[config.mk]
export PLATFORM = asap7
export DESIGN_NAME = mem_bus_arbiter_flat
export DESIGN_NICKNAME = d
export VERILOG_FILES = /design/src/rtl/mem_arb_pkg.sv /design/src/rtl/mem_bus_arbiter_if.sv /design/src/rtl/mem_arb_prio.sv /design/src/rtl/mem_bus_arbiter.sv /design/src/flat_wrapper.sv
export SDC_FILE = /design/constraint.sdc
export NUM_CORES = 1
export LEC_CHECK = 0
export BUFFER_PORTS_ARGS = -buffer_cell BUFx2_ASAP7_75t_R
export CORE_UTILIZATION = 45
export CORNER = TC
export CTS_CLUSTER_SIZE = 40
export DETAILED_ROUTE_END_ITERATION = 6
export GPL_TIMING_DRIVEN = 0
export PLACE_DENSITY = 0.74
export SYNTH_ARGS = -nofsm -noshare
export SYNTH_HDL_FRONTEND = slang
export SYNTH_SLANG_ARGS = --single-unit
[constraint.sdc]
# times in ps, capacitances in fF
create_clock -name clk -period 905 [get_ports clk]
set_input_delay 45.25 -clock clk [delete_from_list [all_inputs] [get_ports clk]]
set_output_delay 45.25 -clock clk [all_outputs]
set_load 0.5 [all_outputs]
[src/rtl/mem_arb_pkg.sv]
// Shared definitions for the unified-memory bus arbiter:
// arbiter FSM states and the bus transfer-size encoding.
package mem_arb_pkg;

    typedef enum logic [1:0] {
        IDLE = 2'd0,
        IBUS = 2'd1,
        DBUS = 2'd2
    } arb_state_e;

    localparam logic [1:0] SIZE_WORD = 2'b00;
    localparam logic [1:0] SIZE_HALF = 2'b01;
    localparam logic [1:0] SIZE_BYTE = 2'b10;

endpackage

[src/rtl/mem_bus_arbiter_if.sv]
// Requester and memory-bus signal bundle for mem_bus_arbiter.
// The master modport is the arbiter's view; slave is the environment's view.
interface mem_bus_arbiter_if #(
    parameter int ADDR_W = 32,
    parameter int DATA_W = 32
);
    logic              i_req;
    logic [ADDR_W-1:0] i_addr;
    logic [DATA_W-1:0] i_rdata;
    logic              i_ack;

    logic              d_req;
    logic              d_we;
    logic [1:0]        d_size;
    logic [ADDR_W-1:0] d_addr;
    logic [DATA_W-1:0] d_wdata;
    logic [DATA_W-1:0] d_rdata;
    logic              d_ack;

    logic              bus_mreq;
    logic              bus_write;
    logic [1:0]        bus_size;
    logic [ADDR_W-1:0] bus_addr;
    logic [DATA_W-1:0] bus_wdata;
    logic [DATA_W-1:0] bus_rdata;
    logic              bus_ack_n;

    logic              err;

    modport master (
        input  i_req, i_addr,
        output i_rdata, i_ack,
        input  d_req, d_we, d_size, d_addr, d_wdata,
        output d_rdata, d_ack,
        output bus_mreq, bus_write, bus_size, bus_addr, bus_wdata,
        input  bus_rdata, bus_ack_n,
        output err
    );

    modport slave (
        output i_req, i_addr,
        input  i_rdata, i_ack,
        output d_req, d_we, d_size, d_addr, d_wdata,
        input  d_rdata, d_ack,
        input  bus_mreq, bus_write, bus_size, bus_addr, bus_wdata,
        output bus_rdata, bus_ack_n,
        input  err
    );

endinterface

[src/rtl/mem_arb_prio.sv]
// IDLE-cycle priority decision between fetch and data, with the starvation
// counter that forces a fetch grant after STARVE_MAX data wins in contention.
module mem_arb_prio #(
    parameter int STARVE_MAX = 4
) (
    input  logic clk,
    input  logic rst,
    input  logic idle_i,
    input  logic hold_i,
    input  logic ireq_i,
    input  logic dreq_i,
    output logic grant_i,
    output logic grant_d
);

    localparam int              CNT_W   = $clog2(STARVE_MAX + 1);
    localparam logic [CNT_W-1:0] CNT_MAX = CNT_W'(STARVE_MAX);

    logic [CNT_W-1:0] starve_q, starve_d;
    logic             fetch_due;

    // hold_i marks the turnaround cycle carrying an ack: no grant is made, so the
    // side whose request is masked by its own ack is not out-voted by the other.
    assign fetch_due = ireq_i && (starve_q == CNT_MAX);
    assign grant_d   = idle_i && !hold_i && dreq_i && !fetch_due;
    assign grant_i   = idle_i && !hold_i && ireq_i && (!dreq_i || fetch_due);

    always_comb begin
        starve_d = starve_q;
        if (idle_i) begin
            if (!ireq_i || grant_i) begin
                starve_d = '0;
            end else if (grant_d) begin
                starve_d = starve_q + 1'b1;
            end
        end
    end

    always_ff @(posedge clk or posedge rst) begin
        if (rst) begin
            starve_q <= '0;
        end else begin
            starve_q <= starve_d;
        end
    end

endmodule

[src/rtl/mem_bus_arbiter.sv]
// Shares one memory bus between instruction fetch and data access (data first,
// fetch protected by a starvation limit). Define MEMARB_TIMEOUT_EN for a bus timeout with err.
module mem_bus_arbiter
    import mem_arb_pkg::*;
#(
    parameter int ADDR_W     = 32,
    parameter int DATA_W     = 32,
    parameter int STARVE_MAX = 4,
    parameter int TIMEOUT    = 16
) (
    input  logic              clk,
    input  logic              rst,
    mem_bus_arbiter_if.master arb_if
);

    if (STARVE_MAX < 1 || TIMEOUT < 1) begin : g_param_check
        $error("mem_bus_arbiter: STARVE_MAX and TIMEOUT must be at least 1");
    end

    arb_state_e        state_q, state_d;
    logic              mreq_q, mreq_d;
    logic              write_q, write_d;
    logic [1:0]        size_q, size_d;
    logic [ADDR_W-1:0] addr_q, addr_d;
    logic [DATA_W-1:0] wdata_q, wdata_d;
    logic [DATA_W-1:0] irdata_q, irdata_d;
    logic [DATA_W-1:0] drdata_q, drdata_d;
    logic              iack_q, iack_d;
    logic              dack_q, dack_d;

`ifdef MEMARB_TIMEOUT_EN
    localparam int              TO_W    = $clog2(TIMEOUT + 1);
    localparam logic [TO_W-1:0] TO_LAST = TO_W'(TIMEOUT - 1);

    logic [TO_W-1:0] to_cnt_q, to_cnt_d;
    logic            err_q, err_d;
`endif

    logic ireq_eff, dreq_eff, grant_i, grant_d, in_idle, in_turnaround;

    // A requester is masked in the cycle its own ack is visible.
    assign ireq_eff      = arb_if.i_req && !iack_q;
    assign dreq_eff      = arb_if.d_req && !dack_q;
    assign in_idle       = (state_q == IDLE);
    assign in_turnaround = iack_q || dack_q;

    mem_arb_prio #(
        .STARVE_MAX (STARVE_MAX)
    ) u_prio (
        .clk     (clk),
        .rst     (rst),
        .idle_i  (in_idle),
        .hold_i  (in_turnaround),
        .ireq_i  (ireq_eff),
        .dreq_i  (dreq_eff),
        .grant_i (grant_i),
        .grant_d (grant_d)
    );

    always_comb begin
        state_d  = state_q;
        mreq_d   = mreq_q;
        write_d  = write_q;
        size_d   = size_q;
        addr_d   = addr_q;
        wdata_d  = wdata_q;
        irdata_d = irdata_q;
        drdata_d = drdata_q;
        iack_d   = 1'b0;
        dack_d   = 1'b0;
`ifdef MEMARB_TIMEOUT_EN
        err_d    = 1'b0;
        to_cnt_d = to_cnt_q;
`endif
        case (state_q)
            IDLE: begin
`ifdef MEMARB_TIMEOUT_EN
                to_cnt_d = '0;
`endif
                if (grant_d) begin
                    state_d = DBUS;
                    mreq_d  = 1'b1;
                    write_d = arb_if.d_we;
                    size_d  = arb_if.d_size;
                    addr_d  = arb_if.d_addr;
                    wdata_d = arb_if.d_wdata;
                end else if (grant_i) begin
                    state_d = IBUS;
                    mreq_d  = 1'b1;
                    write_d = 1'b0;
                    size_d  = SIZE_WORD;
                    addr_d  = arb_if.i_addr;
                end
            end
            IBUS, DBUS: begin
                if (!arb_if.bus_ack_n) begin
                    state_d = IDLE;
                    mreq_d  = 1'b0;
                    if (state_q == IBUS) begin
                        iack_d   = 1'b1;
                        irdata_d = arb_if.bus_rdata;
                    end else begin
                        dack_d = 1'b1;
                        if (!write_q) begin
                            drdata_d = arb_if.bus_rdata;
                        end
                    end
                end
`ifdef MEMARB_TIMEOUT_EN
                else if (to_cnt_q == TO_LAST) begin
                    state_d = IDLE;
                    mreq_d  = 1'b0;
                    err_d   = 1'b1;
                    if (state_q == IBUS) begin
                        iack_d   = 1'b1;
                        irdata_d = '0;
                    end else begin
                        dack_d   = 1'b1;
                        drdata_d = '0;
                    end
                end else begin
                    to_cnt_d = to_cnt_q + 1'b1;
                end
`endif
            end
            default: begin
                state_d = IDLE;
                mreq_d  = 1'b0;
            end
        endcase
    end

    always_ff @(posedge clk or posedge rst) begin
        if (rst) begin
            state_q  <= IDLE;
            mreq_q   <= 1'b0;
            write_q  <= 1'b0;
            size_q   <= '0;
            addr_q   <= '0;
            wdata_q  <= '0;
            irdata_q <= '0;
            drdata_q <= '0;
            iack_q   <= 1'b0;
            dack_q   <= 1'b0;
        end else begin
            state_q  <= state_d;
            mreq_q   <= mreq_d;
            write_q  <= write_d;
            size_q   <= size_d;
            addr_q   <= addr_d;
            wdata_q  <= wdata_d;
            irdata_q <= irdata_d;
            drdata_q <= drdata_d;
            iack_q   <= iack_d;
            dack_q   <= dack_d;
        end
    end

`ifdef MEMARB_TIMEOUT_EN
    always_ff @(posedge clk or posedge rst) begin
        if (rst) begin
            to_cnt_q <= '0;
            err_q    <= 1'b0;
        end else begin
            to_cnt_q <= to_cnt_d;
            err_q    <= err_d;
        end
    end

    assign arb_if.err = err_q;
`else
    assign arb_if.err = 1'b0;
`endif

    assign arb_if.bus_mreq  = mreq_q;
    assign arb_if.bus_write = write_q;
    assign arb_if.bus_size  = size_q;
    assign arb_if.bus_addr  = addr_q;
    assign arb_if.bus_wdata = wdata_q;
    assign arb_if.i_rdata   = irdata_q;
    assign arb_if.i_ack     = iack_q;
    assign arb_if.d_rdata   = drdata_q;
    assign arb_if.d_ack     = dack_q;

endmodule
[src/flat_wrapper.sv]
// flat-port wrapper written by rule: the top's interface ports become plain ports
module mem_bus_arbiter_flat import mem_arb_pkg::*;
#(
    parameter int ADDR_W     = 32,
    parameter int DATA_W     = 32,
    parameter int STARVE_MAX = 4,
    parameter int TIMEOUT    = 16
)
  (clk, rst, arb_if_i_req, arb_if_i_addr, arb_if_i_rdata, arb_if_i_ack, arb_if_d_req, arb_if_d_we, arb_if_d_size, arb_if_d_addr, arb_if_d_wdata, arb_if_d_rdata, arb_if_d_ack, arb_if_bus_mreq, arb_if_bus_write, arb_if_bus_size, arb_if_bus_addr, arb_if_bus_wdata, arb_if_bus_rdata, arb_if_bus_ack_n, arb_if_err);
  mem_bus_arbiter_if #(.ADDR_W(ADDR_W), .DATA_W(DATA_W)) arb_if_i ();
  input  logic clk;
  input  logic rst;
  input wire logic [$bits(arb_if_i.i_req)-1:0] arb_if_i_req;
  input wire logic [$bits(arb_if_i.i_addr)-1:0] arb_if_i_addr;
  output wire logic [$bits(arb_if_i.i_rdata)-1:0] arb_if_i_rdata;
  output wire logic [$bits(arb_if_i.i_ack)-1:0] arb_if_i_ack;
  input wire logic [$bits(arb_if_i.d_req)-1:0] arb_if_d_req;
  input wire logic [$bits(arb_if_i.d_we)-1:0] arb_if_d_we;
  input wire logic [$bits(arb_if_i.d_size)-1:0] arb_if_d_size;
  input wire logic [$bits(arb_if_i.d_addr)-1:0] arb_if_d_addr;
  input wire logic [$bits(arb_if_i.d_wdata)-1:0] arb_if_d_wdata;
  output wire logic [$bits(arb_if_i.d_rdata)-1:0] arb_if_d_rdata;
  output wire logic [$bits(arb_if_i.d_ack)-1:0] arb_if_d_ack;
  output wire logic [$bits(arb_if_i.bus_mreq)-1:0] arb_if_bus_mreq;
  output wire logic [$bits(arb_if_i.bus_write)-1:0] arb_if_bus_write;
  output wire logic [$bits(arb_if_i.bus_size)-1:0] arb_if_bus_size;
  output wire logic [$bits(arb_if_i.bus_addr)-1:0] arb_if_bus_addr;
  output wire logic [$bits(arb_if_i.bus_wdata)-1:0] arb_if_bus_wdata;
  input wire logic [$bits(arb_if_i.bus_rdata)-1:0] arb_if_bus_rdata;
  input wire logic [$bits(arb_if_i.bus_ack_n)-1:0] arb_if_bus_ack_n;
  output wire logic [$bits(arb_if_i.err)-1:0] arb_if_err;
  assign arb_if_i.i_req = arb_if_i_req;
  assign arb_if_i.i_addr = arb_if_i_addr;
  assign arb_if_i_rdata = arb_if_i.i_rdata;
  assign arb_if_i_ack = arb_if_i.i_ack;
  assign arb_if_i.d_req = arb_if_d_req;
  assign arb_if_i.d_we = arb_if_d_we;
  assign arb_if_i.d_size = arb_if_d_size;
  assign arb_if_i.d_addr = arb_if_d_addr;
  assign arb_if_i.d_wdata = arb_if_d_wdata;
  assign arb_if_d_rdata = arb_if_i.d_rdata;
  assign arb_if_d_ack = arb_if_i.d_ack;
  assign arb_if_bus_mreq = arb_if_i.bus_mreq;
  assign arb_if_bus_write = arb_if_i.bus_write;
  assign arb_if_bus_size = arb_if_i.bus_size;
  assign arb_if_bus_addr = arb_if_i.bus_addr;
  assign arb_if_bus_wdata = arb_if_i.bus_wdata;
  assign arb_if_i.bus_rdata = arb_if_bus_rdata;
  assign arb_if_i.bus_ack_n = arb_if_bus_ack_n;
  assign arb_if_err = arb_if_i.err;
  mem_bus_arbiter #(.ADDR_W(ADDR_W), .DATA_W(DATA_W), .STARVE_MAX(STARVE_MAX), .TIMEOUT(TIMEOUT)) u_core (.clk(clk), .rst(rst), .arb_if(arb_if_i));
endmodule
==> impl_results.md, run 1 <==
* Status: finished, final reports clean
* Static leakage at 105 nW
* Crit. Startpoint: u_core.arb_if.i_ack$_DFF_PP0_
* GR Overflow Total at 0
* Delay-heaviest family, CP: simple AND/OR/NAND/NOR gates
* Core Util, Final at 70.1%
* Worst Hold Class: input pin to flip-flop
* Worst EP arrival at 372 ps
* Clock Sinks at 139
* Critical path capture point type: flip-flop
* Crit Path Category: flip-flop to flip-flop
* Crit start category: flip-flop
* Post-CTS setup buffer count at 0
* Flops & latches, synth at 139
* CTS tree: built
* Setup WS pre-CTS at 619 ps
* Slew HR at 66.8%
* Final Hold Viols at 0
* Synth warn at 1
* Via count at 8487
* Setup TNS at 0 ps
* CP Max Fanout at 10
* P per Cell Area at 7250 nW/um2
* Placed Cells at 1160
* Crit path depth at 6
* Max Transition Viols Final at 0
* # fillers at 1006
* DRT Wirelength at 2530 um
* CTS Buffer Depth at 2
* Main combinational cell family by area after synthesis: compound AO/OA/AOI/OAI gates
* Synth cell count leaders: INVx1 (140), DFFASRHQNx1 (139), OA21x2 (128)
* Fmax at 3.24 GHz
* R2r setup slk at 596 ps
* Crit path buffers/inverters at 2
* Iteration-0 DRC Markers at 154
* Detailed placer's ending HPWL at 1740 um
* RSZ-0062 raised after global routing: no
* Num rows at 53
* Drt drc at 0
* Post-synthesis xor/xnor area fraction at 0%
* Final setup fails at 0
* Skew-Pair Late Insertion Delay at 82 ps
* Critical path's slowest cell: DFFASRHQNx1
* H-tree depth at 4
* Post-cts sizing count at 0
* Synthesized-area fraction occupied by adder cells at 0.137%
* Min-Delay Path Depth at 3
* DIE AREA at 275 um2
* Total power after layout at 1.06 mW
* Critical path cell sequence: NAND2x1 > OR3x1 > NAND2x2 > BUFx2 > OA21x2 > BUFx2
* N_diodes at 0
* Initial Utilization at 46.0%
* Largest net degree at the start of global routing at 62
* Mean post-synth cell area at 0.148 um2
* Layout area overhead at 52.3%
* Die height at 16.6 um
* Placed inst area at 125 um2
* Dominant synthesized flop cell: DFFASRHQNx1
* Vias in the first global route at 7772
* Ys async rst share at 100%
* Worst-path clk slew at 15 ps
* Area taken by multi-input logic gates at 33.4 um2
* Worst clock skew at 4.59 ps
* DIE WIDTH at 16.6 um
* Vias per cell at 6.06
* Port Buf Inserts at 269
* FF+latch area at 52.7 um2
* Max-cap violation count at 0
* Simple-gate share of the synthesized area at 14.3%
* Count leader, synth: INVx1
* Reg2reg end: u_core.arb_if.bus_addr[26]$_DFFE_PP0P_
* Cell taking the most area after synthesis: DFFASRHQNx1
* Ranking of synthesized cells by area: DFFASRHQNx1 (55%), OA21x2 (14%), INVx1 (6.4%)
* FF-to-FF path depth at 6
* Routed length per instance at 1.81 um
* Design area at 146 um2
* First-pass GRT wire length at 3820 um
* Peak VDD IR at 2.15 mV
* Worst-Margin Slew at 106 ps
* Max incr delay on CP at 75 ps
* Synthesized area at 95.7 um2
* R2r startpoint: u_core.arb_if.i_ack$_DFF_PP0_
* Most frequent cell on the critical path: BUFx2
* Synth top area share at 55.1%
* Final setup margin at 596 ps
* Non-filler cells, final at 1401
* Cells after Synth at 645
* Setup crit end: u_core.arb_if.bus_addr[26]$_DFFE_PP0P_
* First-pass DRT Iterations at 4
* I/O pin count at 271
* CP Data Required Time at 968 ps
* Layout cell share with drive strength beyond 1 at 58.2%
* Placeable core area at 208 um2
* Final period util at 34.1%
* Final hold slack at 5.12 ps
* Minimum clock period at 309 ps
* Num CTS Buffers at 17
* Hold buffers post-CTS at 142
* GP Congestion at 0.549
* Final ANT Viol Nets at 0
* Nets at 1419
* Cell variety after synth at 30
* GRT Overall Usage at 10.7%
* Complex-gate fraction of the synthesized area at 20.5%
* Root buffer cell: BUFx4
* Fraction of the yosys area taken by sequential cells at 55.1%
[tightest hold or removal path: cells and delay by family]
family | cells | cell delay [ps]
buffers and inverters | 2 | 33
AOI/OAI and AO/OA | 1 | 23
[power breakdown]
part           total (mW)  switching, mW  internal (mW)
Clock               0.170         0.0775         0.0921
Combinational       0.517          0.209          0.308
Sequential          0.370         0.0494          0.320
Total                1.06          0.336          0.720
[cells by family after synthesis]
logic type / count (synthesis)
compound gates: 175
fa+ha+maj: 1
simple gates: 148
other cells: 2
buf+inv: 180
flops: 139
[metal layers]
layer | vias to the layer above | part of all wire, % | wire [um] | track usage, %
M1 | 3167 | - | - | -
M2 | 4422 | 35 | 880 | 24.4
M3 | 739 | 47 | 1190 | 20.0
M4 | 157 | 13 | 341 | 4.67
M5 | 2 | 5.0 | 126 | 3.73
M6 | 0 | 0 | 0 | 0
M7 | - | 0 | 0 | 0
[worst min-delay path by stage]
stage	endpoint	slack, ps	from
after floorplan	u_core.arb_if.bus_size[0]$_DFFE_PP0P_	53	arb_if_d_size[0]
after global placement	u_core.arb_if.bus_mreq$_DFFE_PP0P_	57	u_core.arb_if.bus_mreq$_DFFE_PP0P_
after detailed placement	u_core.arb_if.bus_mreq$_DFFE_PP0P_	57	u_core.arb_if.bus_mreq$_DFFE_PP0P_
after CTS	u_core.arb_if.bus_wdata[18]$_DFFE_PP0P_	0.01	arb_if_d_wdata[18]
after global routing	u_core.arb_if.d_rdata[26]$_DFFE_PP0P_	-0.01	arb_if_bus_rdata[26]
final	u_core.arb_if.bus_wdata[20]$_DFFE_PP0P_	5	arb_if_d_wdata[20]
[flip-flops by register name (all words and copies together) (netlist names)]
name	flops
u_core.state_q	2
u_core.arb_if.bus_mreq	1
u_core.arb_if.i_rdata	32
u_core.arb_if.d_rdata	32
u_core.arb_if.bus_write	1
u_core.u_prio.starve_q	3
u_core.arb_if.bus_size	2
u_core.arb_if.bus_addr	32
u_core.arb_if.i_ack	1
u_core.arb_if.bus_wdata	32
u_core.arb_if.d_ack	1
[layout make-up]
cell class	instances	share of cell area (%)
clock inverter	12	0.891
timing repair buffer	481	24.6
multi-input combinational	324	22.9
clock buffer	19	2.57
tap	106	2.12
buffer	40	2.31
inverter	140	4.23
tie	140	4.20
sequential	139	36.2
[placed cells by master (no fill, tap or decap)]
cell and instances:
AO221x1 32, INVx4 4, BUFx8 1, OA211x2 1, AND3x1 3, INVx6 1, NOR2x1 34, AND2x2 1
OA31x2 1, OR3x1 2, OA21x2 128, NAND2x1 35, NOR3x1 3, BUFx2 508, AND5x2 2, BUFx3 8
BUFx4 1, OR4x1 2, DFFASRHQNx1 139, MAJx2 1, OAI22x1 1, AO32x1 1, AOI21x1 3, BUFx6f 2
BUFx24 2, OR5x1 1, INVx3 4, OR2x2 64, BUFx10 17, INVx5 3, INVx1 139, TIELOx1 1
NAND2x2 1, BUFx12f 1, TIEHIx1 139, OAI21x1 3, AO21x1 3, CKINVDCx5p33 1, OA22x2 2
No activity file was read; power rests on OpenSTA's default activity.
==> inputs of run 2 (changes only) <==
Clock period 905 ps to 300 ps, I/O delays scaled along.
==> run 2 against run 1 <==
Net effect: sequential share of layout area is 2.7 points lower; total power grew to 3.1 times the previous value; cell count rose by 12%; critical path depth did not move; setup slack worse by 590 ps; maximum frequency rose by 5.8%; global-route usage is 0.47 points higher; cell area is 8.2% higher; critical path type unchanged; critical endpoint is now u_core.arb_if.bus_addr[12]$_DFFE_PP0P_; largest cell class unchanged.
==> impl_results.md, run 2 (synthesis gave the netlist of run 1 again) <==
* Status: finished, final reports clean
* Peak VDD IR at 6.17 mV
* CP Data Required Time at 364 ps
* DIE WIDTH at 16.6 um
* Slew HR at 45.1%
* Max-cap violation count at 0
* Vias per cell at 6.00
* DRT Wirelength at 2870 um
* Max Transition Viols Final at 0
* Routed length per instance at 1.83 um
* First-pass GRT wire length at 4020 um
* GP Congestion at 0.555
* Critical path capture point type: flip-flop
* Worst EP arrival at 356 ps
* CTS tree: built
* Worst clock skew at 4.91 ps
* Nets at 1585
* Layout cell share with drive strength beyond 1 at 63.0%
* Final period util at 97.4%
* DIE AREA at 275 um2
* I/O pin count at 271
* Clock Sinks at 139
* GR Overflow Total at 0
* Worst-Margin Slew at 176 ps
* Worst-path clk slew at 16 ps
* Drt drc at 0
* Hold Crit Start: arb_if_bus_rdata[11]
* Crit. Startpoint: u_core.arb_if.i_ack$_DFF_PP0_
* First-pass DRT Iterations at 5
* Num CTS Buffers at 17
* RSZ-0062 raised after global routing: no
* Via count at 9398
* Fmax at 3.42 GHz
* Placeable core area at 208 um2
* R2r startpoint: u_core.arb_if.i_ack$_DFF_PP0_
* H-tree depth at 4
* Non-filler cells, final at 1567
* Placed Cells at 1160
* Final ANT Viol Nets at 0
* Static leakage at 117 nW
* Port Buf Inserts at 269
* GRT Overall Usage at 11.1%
* Layout area overhead at 64.7%
* P per Cell Area at 20600 nW/um2
* Detailed placer's ending HPWL at 1730 um
* Worst Hold Class: input pin to flip-flop
* Largest net degree at the start of global routing at 55
* N_diodes at 0
* Crit Path Category: flip-flop to flip-flop
* Initial Utilization at 46.0%
* Root buffer cell: BUFx4
* Skew-Pair Late Insertion Delay at 83 ps
* Final Hold Viols at 0
* CP Max Fanout at 10
* Iteration-0 DRC Markers at 143
* Minimum clock period at 292 ps
* R2r setup slk at 8 ps
* Vias in the first global route at 8244
* CTS Buffer Depth at 2
* Num rows at 53
* Setup TNS at 0 ps
* Commonest non-fill, non-tap cell in the layout: BUFx2
* Most frequent cells in the layout: BUFx2 (676), INVx1 (139), DFFASRHQNx1 (139), TIEHIx1 (139), OA21x2 (128)
* Crit start category: flip-flop
* Die height at 16.6 um
* Final setup fails at 0
run 2: critical path, cell delays in order (launching register included):
cell and delay (ps):
DFFASRHQNx1 77, AND5x2 51, BUFx3 33, BUFx2 39, AO221x1 33, BUFx2 18
OA21x2 20
run 2: timing repair:
action / CTS / global route
hold buffers: 240 / 136
setup buffers: 0 / 0
gates resized for setup: 0 / 1
hold endpoints to repair: 190 / 124
setup endpoints to repair: 0 / 13
run 2: through the flow:
stage	instance area, um2	power, mW	hold WS [ps]	worst slack, ps	util, %
3_5_place_dp	125	2.53	39.9	15.1	60.3
2_1_floorplan	102	2.09	22.9	39.6	-
4_1_cts	148	3.18	-39.4	9.04	71.0
6_report	158	3.24	3.83	7.90	75.8
5_1_grt	158	3.35	0.308	0.817	75.8
3_3_place_gp	124	2.52	39.7	15.8	59.9
run 2: where the power goes:
group          total, mW  switching, mW  leakage [nW]  internal [mW]
logic               1.62          0.661          84.4          0.955
clock network      0.509          0.223          6.80          0.286
registers           1.12          0.152          25.7          0.967
run 2: cell type report:
| cell class | instances | area [um2] |
|---|---|---|
| Timing Repair Buffer | 647 | 47.9 |
| Tap cell | 106 | 3.09 |
| Inverter | 140 | 6.17 |
| Tie cell | 140 | 6.12 |
| Multi-Input combinational cell | 324 | 33.4 |
| Fill cell | 929 | 50.3 |
| Sequential cell | 139 | 52.7 |
| Buffer | 40 | 3.37 |
| Clock buffer | 22 | 4.04 |
| Clock inverter | 9 | 0.787 |
run 2: final timing paths:
kind,end,cells past startpoint
min in group asynchronous,u_core.arb_if.bus_wdata[25]$_DFFE_PP0P_,6
max,u_core.arb_if.bus_addr[12]$_DFFE_PP0P_,6
min reg2reg,u_core.arb_if.bus_mreq$_DFFE_PP0P_,1
max in group asynchronous,u_core.arb_if.d_rdata[9]$_DFFE_PP0P_,7
min,u_core.arb_if.i_rdata[11]$_DFFE_PP0P_,5
max reg2reg,u_core.arb_if.bus_addr[12]$_DFFE_PP0P_,6
run 2: routing by layer:
metal	vias to the layer above	wire length (um)	GRT usage, %
M1	3499	-	-
M2	4915	928	24.8
M3	824	1420	21.4
M4	160	392	5.04
M5	0	120	3.85
M6	0	0	0
M7	-	0	0
